## src/rtl/rom_arbiter.sv

```systemverilog
// rom_arbiter: two-requester (CPU, DMA) arbiter over a 16-bit synchronous ROM,
// assembling byte-swapped halfwords into 16- or 32-bit read responses.
//
// Ports:
//   CLK, RESET_N               clock, synchronous active-low reset
//   cpu_req/addr/word          CPU request, halfword start address, 1 = 32-bit access
//   dma_req/addr/word          DMA request, same meaning
//   cpu_done/rdata             CPU one-cycle completion pulse and read data
//   dma_done/rdata             DMA one-cycle completion pulse and read data
//   rom_en, rom_addr           registered ROM read enable and halfword address
//   rom_dout                   ROM data, one cycle after rom_en/rom_addr
//   busy                       high whenever a transaction is in flight
//
// Build option: define ROM_ARB_ROUND_ROBIN_EN to alternate grants on simultaneous
// requests; otherwise the CPU always wins.
module rom_arbiter #(
   parameter int ADDR_W = 16
) (
   input  logic              CLK,
   input  logic              RESET_N,
   input  logic              cpu_req,
   input  logic [ADDR_W-1:0] cpu_addr,
   input  logic              cpu_word,
   input  logic              dma_req,
   input  logic [ADDR_W-1:0] dma_addr,
   input  logic              dma_word,
   output logic              cpu_done,
   output logic [31:0]       cpu_rdata,
   output logic              dma_done,
   output logic [31:0]       dma_rdata,
   output logic              rom_en,
   output logic [ADDR_W-1:0] rom_addr,
   input  logic [15:0]       rom_dout,
   output logic              busy
);
   typedef enum logic [2:0] {IDLE, ISSUE, CAP_LO, CAP_HI, RESP} state_t;
   state_t state_q, state_d;
   logic owner_q, owner_d;
   logic word_q, word_d;
   logic rom_en_q, rom_en_d;
   logic [ADDR_W-1:0] addr_q, addr_d, rom_addr_q, rom_addr_d;
   logic [15:0] lo_q, lo_d, hi_q, hi_d;
   logic [15:0] swapped;
   logic [31:0] rdata;
   logic grant_dma;
   // owner encoding: 0 = CPU, 1 = DMA
`ifdef ROM_ARB_ROUND_ROBIN_EN
   logic last_q, last_d;
   // on a tie, grant whoever did not win last time
   assign grant_dma = dma_req & (~cpu_req | ~last_q);
`else
   assign grant_dma = dma_req & ~cpu_req;
`endif
   // ROM halfwords are stored big-endian; responses are little-endian
   assign swapped = {rom_dout[7:0], rom_dout[15:8]};
   always_comb begin
      state_d    = state_q;
      owner_d    = owner_q;
      word_d     = word_q;
      addr_d     = addr_q;
      rom_addr_d = rom_addr_q;
      rom_en_d   = rom_en_q;
      lo_d       = lo_q;
      hi_d       = hi_q;
`ifdef ROM_ARB_ROUND_ROBIN_EN
      last_d     = last_q;
`endif
      case (state_q)
         IDLE: if (cpu_req || dma_req) begin
            owner_d    = grant_dma;
            word_d     = grant_dma ? dma_word : cpu_word;
            addr_d     = grant_dma ? dma_addr : cpu_addr;
            rom_addr_d = addr_d;
            rom_en_d   = 1'b1;
            state_d    = ISSUE;
`ifdef ROM_ARB_ROUND_ROBIN_EN
            last_d     = grant_dma;
`endif
         end
         ISSUE: begin
            // second halfword is requested back-to-back; address wraps at the top
            rom_addr_d = word_q ? addr_q + ADDR_W'(1) : rom_addr_q;
            rom_en_d   = word_q;
            state_d    = CAP_LO;
         end
         CAP_LO: begin
            lo_d     = swapped;
            rom_en_d = 1'b0;
            state_d  = word_q ? CAP_HI : RESP;
         end
         CAP_HI: begin
            hi_d    = swapped;
            state_d = RESP;
         end
         RESP:    state_d = IDLE;
         default: state_d = IDLE;
      endcase
   end
   always_ff @(posedge CLK) begin
      if (!RESET_N) begin
         state_q    <= IDLE;
         owner_q    <= 1'b0;
         word_q     <= 1'b0;
         addr_q     <= '0;
         rom_addr_q <= '0;
         rom_en_q   <= 1'b0;
         lo_q       <= '0;
         hi_q       <= '0;
`ifdef ROM_ARB_ROUND_ROBIN_EN
         last_q     <= 1'b1;
`endif
      end else begin
         state_q    <= state_d;
         owner_q    <= owner_d;
         word_q     <= word_d;
         addr_q     <= addr_d;
         rom_addr_q <= rom_addr_d;
         rom_en_q   <= rom_en_d;
         lo_q       <= lo_d;
         hi_q       <= hi_d;
`ifdef ROM_ARB_ROUND_ROBIN_EN
         last_q     <= last_d;
`endif
      end
   end
   assign rdata     = word_q ? {hi_q, lo_q} : {16'h0, lo_q};
   assign busy      = state_q != IDLE;
   assign cpu_done  = (state_q == RESP) & ~owner_q;
   assign dma_done  = (state_q == RESP) & owner_q;
   assign cpu_rdata = cpu_done ? rdata : 32'h0;
   assign dma_rdata = dma_done ? rdata : 32'h0;
   assign rom_en    = rom_en_q;
   assign rom_addr  = rom_addr_q;
endmodule

```

## config.mk

```make
export PLATFORM = ihp-sg13g2
export DESIGN_NAME = rom_arbiter
export DESIGN_NICKNAME = d
export VERILOG_FILES = /design/src/rtl/rom_arbiter.sv
export SDC_FILE = /design/constraint.sdc
export NUM_CORES = 1
export LEC_CHECK = 0
export ABC_AREA = 0
export BUFFER_PORTS_ARGS = -buffer_cell sg13g2_buf_1
export CORE_ASPECT_RATIO = 1.25
export CORE_MARGIN = 20
export CORE_UTILIZATION = 57
export CTS_CLUSTER_DIAMETER = 80
export DETAILED_ROUTE_END_ITERATION = 10
export GPL_TIMING_DRIVEN = 1
export HOLD_SLACK_MARGIN = 0.15
export PLACE_DENSITY_LB_ADDON = 0.15
export SLEW_MARGIN = 0
export SYNTH_ARGS = -nofsm -noshare
export SYNTH_HDL_FRONTEND = slang
export SYNTH_SLANG_ARGS = --single-unit
export TNS_END_PERCENT = 50
```

## constraint.sdc

```tcl
create_clock -name CLK -period 2 [get_ports CLK]
set_clock_uncertainty 0.05 [all_clocks]
set_input_delay 0 -clock CLK [delete_from_list [all_inputs] [get_ports CLK]]
set_output_delay 0 -clock CLK [all_outputs]
set_load 0.01 [all_outputs]
```

; Word level (Yosys, flattened, before mapping)
; Cells that the tools add are included.
[word_totals]
elab_cells = 41
inputBits = 54
out_inout_bits = 84
regBits = 70
[classes]
n_reduce_logical = 8
add_sub_neg = 1
eq_ne = 6
mux = 13
bitwise_logic = 5
[ops]
columns = cell, count
row1 = 32-bit 2-to-1 mux, 3
row2 = 16-bit 2-to-1 mux, 3
row3 = 16-bit one-hot mux with 2 select lines, 1
row4 = 16-bit by 1-bit adder with 16-bit output (second input constant), 1
row5 = 3-bit one-hot mux with 4 select lines, 1
row6 = 3-bit by 2-bit == test with 1-bit output (second input constant), 2
row7 = 3-bit 2-to-1 mux, 2
row8 = 3-bit nonzero test, 2
row9 = 2-bit inequality test (second input constant), 2
row10 = 2-bit AND reduction, 2
row11 = 1-bit bitwise AND, 3
row12 = 3-bit by 1-bit == test with 1-bit output (second input constant), 1
row13 = 3-bit == test (second input constant), 1
row14 = 3-bit logical NOT, 1
row15 = 1-bit one-hot mux with 3 select lines, 1
row16 = 3-bit AND reduction, 1
row17 = 1-bit 2-to-1 mux, 2
row18 = 1-bit inverter, 2
row19 = 2-bit nonzero test, 1
row20 = 1-bit logical OR, 1

; Longest topological paths before layout
; Gate-level depths: netlist (run 1).
[logic_depth]
ltp_word = 5
ltp_mapped = 8
mapped_depth_nobuf = 5

; Worst setup path before layout (run 1)
; No wires, ideal clock.
[synth_timing]
path_kind = reg2reg
start = register addr_q[4]
end = register rom_addr_q[15] (netlist: rom_addr[15])
slack_ns = 0.855
period_less_slack_ns = 1.145
setup_time_ns = 0.127
t_required_ns = 1.823
stages_incl_launch_ff = 7
arrival_time_ns = 0.968
path_buffers = 1
cell_sequence = dfrbpq_1 -> buf_8 -> nand4_1 -> nor4_2 -> nand3_1 -> xor2_1 -> o21ai_1
[synth_via]
elab_chain_cells = 3
[synth_lines]
columns = item, line_no
row1 = from (decl), 41  ; logic [ADDR_W-1:0] addr_q, addr_d, rom_addr_q, rom_addr_d;
row2 = from (signal assigned), 116  ; addr_q <= addr_d;
row3 = 16-bit by 1-bit adder with 16-bit output, 82  ; rom_addr_d = word_q ? addr_q + ADDR_W'(1) : rom_addr_q;
row4 = 16-bit 2-to-1 mux, 82
row5 = 16-bit one-hot mux with 2 select lines, 68  ; case (state_q)
row6 = to (signal assigned), 117  ; rom_addr_q <= rom_addr_d;
row7 = to (decl), 41
; Every way passes these cells. The select of a mux whose other input is x is not followed.
; A chain may end at the register's enable or synchronous reset.

; Worst setup path after layout (run 1)
[layout_timing]
start = input port dma_req
end = register rom_addr_q[7] (netlist: rom_addr[7])
[layout_via]
elab_chain_cells = 4
elab_cells_between_ends = 7
classes_between = 1 x eq/ne / 3 x mux / 1 x bitwise / 2 x reduce/logical
[layout_lines]
columns = item, line_no
row1 = from (decl), 24  ; input logic dma_req,
row2 = 1-bit bitwise AND, 52  ; assign grant_dma = dma_req & ~cpu_req;
row3 = 16-bit 2-to-1 mux, 72  ; addr_d = grant_dma ? dma_addr : cpu_addr;
row4 = 16-bit 2-to-1 mux, 69  ; IDLE: if (cpu_req || dma_req) begin
row5 = 16-bit one-hot mux with 2 select lines, 68
; Several ways; a longest one is shown, not always the timed one. The select of a mux whose other input is x is not followed.

==> results of run 1 <==
==> sequential cells by signal (all words and copies together), names as in the netlist <==
register	flops
addr_q	16
hi_q	16
lo_q	16
owner_q	1
rom_addr	16
rom_en	1
state_q	3
word_q	1
==> worst max path at each step <==
| stage | to | slack (ps) | cells past startpoint |
|---|---|---|---|
| after floorplan | rom_addr[15] | 850 | 6 |
| after global placement | rom_addr[9] | 640 | 5 |
| after detailed placement | rom_addr[9] | 600 | 5 |
| after CTS | rom_addr[7] | 260 | 9 |
| after global routing | addr_q[13] | 70 | 7 |
| final | rom_addr[7] | 210 | 9 |
==> stage by stage <==
stage               cell area, um^2  hold slack (ps)  cells  power (uW)  setup slack, ps
floorplan                      7882            36.15    536        2439            855.0
global placement               8760            128.4    672        2554            639.6
detailed placement             8760            139.5    672        2570            595.6
CTS                           10120            165.8    755        3669            256.9
global route                  10120            173.1    755        3801            71.07
finish                        10120            176.1    755        3670            210.4
==> cell families after synthesis <==
group,synth area share (%)
XOR/XNOR,2.753
AND/OR/NAND/NOR,28.86
multiplexers,7.866
AO/OA/AOI/OAI,7.915
buffers and inverters,6.047
flip-flops,46.46
other,0.09833
==> worst max-delay path: stages <==
cell	delay, ps
dlygate4sd3_1	340
buf_1	130
nor2b_1	320
buf_1	290
mux2_1	210
dlygate4sd3_1	400
o21ai_1	100
a21o_1	100
a21oi_1	50
==> cell usage after synthesis, drive strengths merged <==
| master | n |
|---|---|
| a21o | 5 |
| nor2b | 5 |
| nor2 | 35 |
| xor2 | 6 |
| mux2 | 32 |
| and3 | 1 |
| a221oi | 2 |
| nand2b | 24 |
| buf | 40 |
| and2 | 86 |
| nand3 | 14 |
| o21ai | 18 |
| dfrbpq | 70 |
| nor3 | 21 |
| or2 | 2 |
| xnor2 | 8 |
| and4 | 1 |
| tiehi | 1 |
| nor4 | 4 |
| inv | 8 |
| a21oi | 35 |
| nand3b | 1 |
| nand2 | 42 |
| a22oi | 1 |
| or4 | 1 |
| nand4 | 4 |
==> final cells by class <==
type	count	area (um^2)
multi-input cells	348	3498
flip-flops and latches	70	3429
repair buffers	232	2194
fillers	479	2130
tie cells	70	508.0
clock buffers	17	391.9
clock inverters	10	54.43
inverters	8	45.36
==> where the power goes <==
| group | internal [uW] | total [uW] | switching (uW) |
|---|---|---|---|
| Combinational | 252 | 528 | 276 |
| Sequential | 2050 | 2120 | 66.9 |
| Clock | 617 | 1020 | 404 |
==> timing repair <==
| item | 4_1_cts | 5_1_grt |
|---|---|---|
| endpoints found under the setup margin | 0 | 0 |
| endpoints found under the hold margin | 70 | 0 |
| hold buffers | 56 | 0 |
| resized for setup | 0 | 0 |
==> routing by layer <==
layer | up-vias | global-route usage [%] | wire (um)
Metal1 | 2095 | - | -
Metal2 | 1834 | 29.80 | 10230
Metal3 | 135 | 13.86 | 7060
Metal4 | 2 | 0.1928 | 802
Metal5 | - | 0 | 13
==> flow_summary.yaml, run 1 <==
route:
  route.antenna.remaining_nets: 0
  wl_per_cell_um: 23.99
  route.detailed.drc: 0
  dr.first_iter.drc_count: 242
  total_wire_length_mm: 18.11
  drt_first_pass_iters: 4
  via_per_inst: 5.385
  total_number_of_vias: 4066
critical_path:
  crit_end_element: "flop"
  timing.reg2reg.setup_slack_ps: 240
  critPathMaxFanout: 8
  setup.worst_path.start_class: "input port"
  arrival_ps: 1950
  cp_data_required_time_ps: 2160
  worst_setup_path_startpoint: "dma_req"
  worst-r2r-cell-count: 7
  timing.rr.start: "state_q[1]"
  timing.setup.critical_path_class: "in2reg"
  timing.rr.end: "addr_q[13]"
synthesis:
  syn_avg_cell_area_um2: 15.81
  synth.yosys.seq_area_share_pct: 46.46
  ys_seq_elements: 70
  count_of_different_cell_masters_after_synthesis: 31
  yosys_warnings: 1
  post_synthesis_cell_area_um2: 7381
  cell_count_after_synthesis: 467
  post-synth-top-area-fraction_pct: 46.46
  synthDominantAreaCellType: "dfrbpq_1"
  yosys-top-cells-area: "dfrbpq_1, and2_1, mux2_1, a21oi_1, nand2_1"
cts:
  cts_tree: "done"
  h_tree_depth: 4
  clk_transition_reported_paths_ps: 30
  buffer_levels_on_the_longest_clock_path: 2
  cts_root_buffer: "buf_4"
  clkLatencyLatePin_ps: 330
  cts_inserted_buffers: 17
  numClockSinks: 70
  cts_post_setup_buffers_inserted: 0
sta:
  maxClockFrequency_ghz: 0.5588
  number_of_max_fanout_violations_in_the_final_report: 1
  finalSetupViolations: 0
  setup_tns_ps: 0
  min_period_over_period_pct: 89.48
  number_of_hold_slack_violations_in_the_final_timing_report: 0
  unrepaired_setup_endpoints_after_global_routing: "false"
  final_period_minus_worst_setup_slack_ps: 1790
  max_slew.worst_pin.slew_ps: 337.1
  final-max-slew-violation-count: 0
  timing.max_slew.rel_slack_pct: 86.56
finish:
  most-common-layout-cells: "buf_1, and2_1, dfrbpq_1, tiehi, dlygate4sd3_1"
  area_growth_pct: 37.12
  final_net_count: 801
  finalCoreUtilization_pct: 82.61
  final_layout_size_suffix_gt1_share_pct: 3.179
  antenna-diode-count: 0
  most_common_cell_after_layout_fill_and_taps_aside: "buf_1"
place:
  portBuffers: 137
  hpwl_mm: 13.34
  finalWeightedCongestion: 0.5389
pwr:
  static-leakage-power_uw: 0.2056
  power_density_nw_per_um2: 362.6
  power.ir.vdd_worst_mv: 3.247
min_path:
  min_to: "lo_q[10]"
  hold_path_depth: 4
  launch_instance_of_the_worst_min_delay_path: "rom_dout[2]"
  holdCritPathClass: "in2reg"
floorplanning:
  num_rows: 32
  fp.dieW_um: 141.8
  ios: 138
  die_area_um2: 23710
  tapCellCount: 0
  core_region_area_um2: 12250
  die_ht_um: 167.2
  start_util_pct: 60.25
grt:
  globalRouteTotalUtil_pct: 10.51
  antenna_violations_before_repair: 0
  grt_pass1_vias: 3899
  grt_start_max_net_pins: 17
  grt_pass1_wl_mm: 27.88
  globalRouteOverflowTotal: 0
status:
  failed_checks: "fanout limit"
  run_status: "finished with violations"
flow_run:
  maxCapViolCount: 0
(Power assumes the default switching activity.)
==> run 2, diff against run 1 <==
--- a/config.mk
+++ b/config.mk
@@ -14,7 +14,7 @@
 export DETAILED_ROUTE_END_ITERATION = 10
 export GPL_TIMING_DRIVEN = 1
 export HOLD_SLACK_MARGIN = 0.15
-export PLACE_DENSITY_LB_ADDON = 0.15
+export PLACE_DENSITY_LB_ADDON = 0.2
 export SLEW_MARGIN = 0
 export SYNTH_ARGS = -nofsm -noshare
 export SYNTH_HDL_FRONTEND = slang
==> run 2 against run 1 <==
The flow still finishes with violations (fanout limit). Largest power group unchanged. Flip-flop and latch count stayed put. Sequential share of layout area hardly changed. Global-route usage is 0.28 points lower. Power is 0.33% lower. First-iteration DRC count is 12% higher. Core utilization is 0.089 points lower. Setup slack better by 85 ps. Via count is 0.37% lower. Cell area is 0.11% lower.
==> flow_summary.yaml, run 2 (synthesis results as in run 1) <==
pwr:
  static-leakage-power_uw: 0.2104
  power_density_nw_per_um2: 361.8
  power.ir.vdd_worst_mv: 8.465
place:
  portBuffers: 137
  hpwl_mm: 13.17
  placed_cell_area_um2: 8765
  finalWeightedCongestion: 0.5462
floorplanning:
  fp.dieW_um: 141.8
  num_rows: 32
  tapCellCount: 0
  start_util_pct: 60.25
  die_area_um2: 23710
  core_region_area_um2: 12250
  ios: 138
  die_ht_um: 167.2
critical_path:
  cp_data_required_time_ps: 2170
  timing.rr.start: "state_q[1]"
  crit_end_element: "flop"
  worst_setup_path_startpoint: "state_q[1]"
  timing.reg2reg.setup_slack_ps: 290
  timing.setup.critical_path_class: "reg2reg"
  arrival_ps: 1870
  setup.worst_path.start_class: "flop"
  timing.rr.end: "addr_q[13]"
  worst-r2r-cell-count: 6
  critPathMaxFanout: 8
status:
  failed_checks: "fanout limit"
  run_status: "finished with violations"
finish:
  final_layout_size_suffix_gt1_share_pct: 3.046
  design_area_um2: 10110
  antenna-diode-count: 0
  most-common-layout-cells: "buf_1, and2_1, dfrbpq_1, tiehi, dlygate4sd3_1"
  nFillCells: 461
  most_common_cell_after_layout_fill_and_taps_aside: "buf_1"
  area_growth_pct: 36.97
  final_net_count: 801
grt:
  grt_pass1_vias: 4026
  antenna_violations_before_repair: 0
  grt.metal2_usage_pct: 28.06
  globalRouteOverflowTotal: 0
  grt_pass1_wl_mm: 27.30
  grt_start_max_net_pins: 17
  grt_busiest_layer: "Metal2"
  metal4_usage_pct: 0.1157
  use_metal3_pct: 14.26
  globalRouteTotalUtil_pct: 10.23
sta:
  timing.max_slew.rel_slack_pct: 85.71
  hold_ws_ps: 182.6
  final_period_minus_worst_setup_slack_ps: 1705
  setup_tns_ps: 0
  number_of_hold_slack_violations_in_the_final_timing_report: 0
  number_of_max_fanout_violations_in_the_final_report: 1
  maxClockFrequency_ghz: 0.5865
  min_period_over_period_pct: 85.25
  final-max-slew-violation-count: 0
  finalSetupViolations: 0
  max_slew.worst_pin.slew_ps: 358.3
  unrepaired_setup_endpoints_after_global_routing: "false"
route:
  total_wire_length_mm: 17.70
  via_per_inst: 5.366
  route.detailed.drc: 0
  drt_first_pass_iters: 4
  total_number_of_vias: 4051
  wl_per_cell_um: 23.45
  route.antenna.remaining_nets: 0
  dr.first_iter.drc_count: 270
cts:
  clkLatencyLatePin_ps: 340
  cts_inserted_buffers: 17
  numClockSinks: 70
  cts_root_buffer: "buf_4"
  h_tree_depth: 4
  cts_post_setup_buffers_inserted: 0
  buffer_levels_on_the_longest_clock_path: 2
  cts_tree: "done"
  cts_hold_buffers: 55
  cts-resized-gates: 0
  clk_transition_reported_paths_ps: 30
min_path:
  launch_instance_of_the_worst_min_delay_path: "rom_dout[1]"
  hold_path_depth: 4
  holdCritPathClass: "in2reg"
  min_to: "lo_q[9]"
flow_run:
  maxCapViolCount: 0
run 2: worst max-delay path by stage:
| stage | endpoint | slack (ps) | cells after the start |
|---|---|---|---|
| 2_1_floorplan | rom_addr[15] | 850 | 6 |
| 3_3_place_gp | rom_addr[1] | 630 | 7 |
| 3_5_place_dp | rom_addr[2] | 560 | 7 |
| 4_1_cts | cpu_rdata[28] | 330 | 6 |
| 5_1_grt | cpu_rdata[29] | 200 | 6 |
| 6_report | addr_q[13] | 290 | 6 |
run 2: cell type report:
| class | instances | area, um^2 | area share, % |
|---|---|---|---|
| Multi-Input combinational cell | 348 | 3498 | 34.60 |
| Sequential cell | 70 | 3429 | 33.92 |
| Timing Repair Buffer | 232 | 2183 | 21.59 |
| Tie cell | 70 | 508.0 | 5.025 |
| Clock buffer | 17 | 391.9 | 3.877 |
| Clock inverter | 10 | 54.43 | 0.5384 |
| Inverter | 8 | 45.36 | 0.4487 |
run 2: stage by stage:
step	power, uW	std cells	utilization, %	worst slack [ps]
2_1_floorplan	2439	536	-	855.0
3_3_place_gp	2552	673	71.55	634.9
3_5_place_dp	2570	673	71.55	562.8
4_1_cts	3654	755	82.52	326.5
5_1_grt	3782	755	82.52	200.0
6_report	3658	755	82.52	294.9
run 2: metal layers:
metal | wire, um | part of all wire [%] | vias to the layer above
Metal4 | 719 | 4.1 | 0
Metal1 | - | - | 2091
Metal2 | 9903 | 56 | 1829
Metal5 | 0 | 0 | -
Metal3 | 7078 | 40 | 131
run 2: power breakdown:
part | switching, uW | internal [uW] | total, uW
clock | 392 | 618 | 1010
combinational | 269 | 252 | 522
sequential | 72.6 | 2050 | 2130
run 2: critical path, stage by stage, from the launching register on:
cell	delay, ps
dfrbpq_1	260
nor3_1	290
nor2b_1	330
nand3_1	110
dlygate4sd3_1	430
o21ai_1	60
nor2_1	50
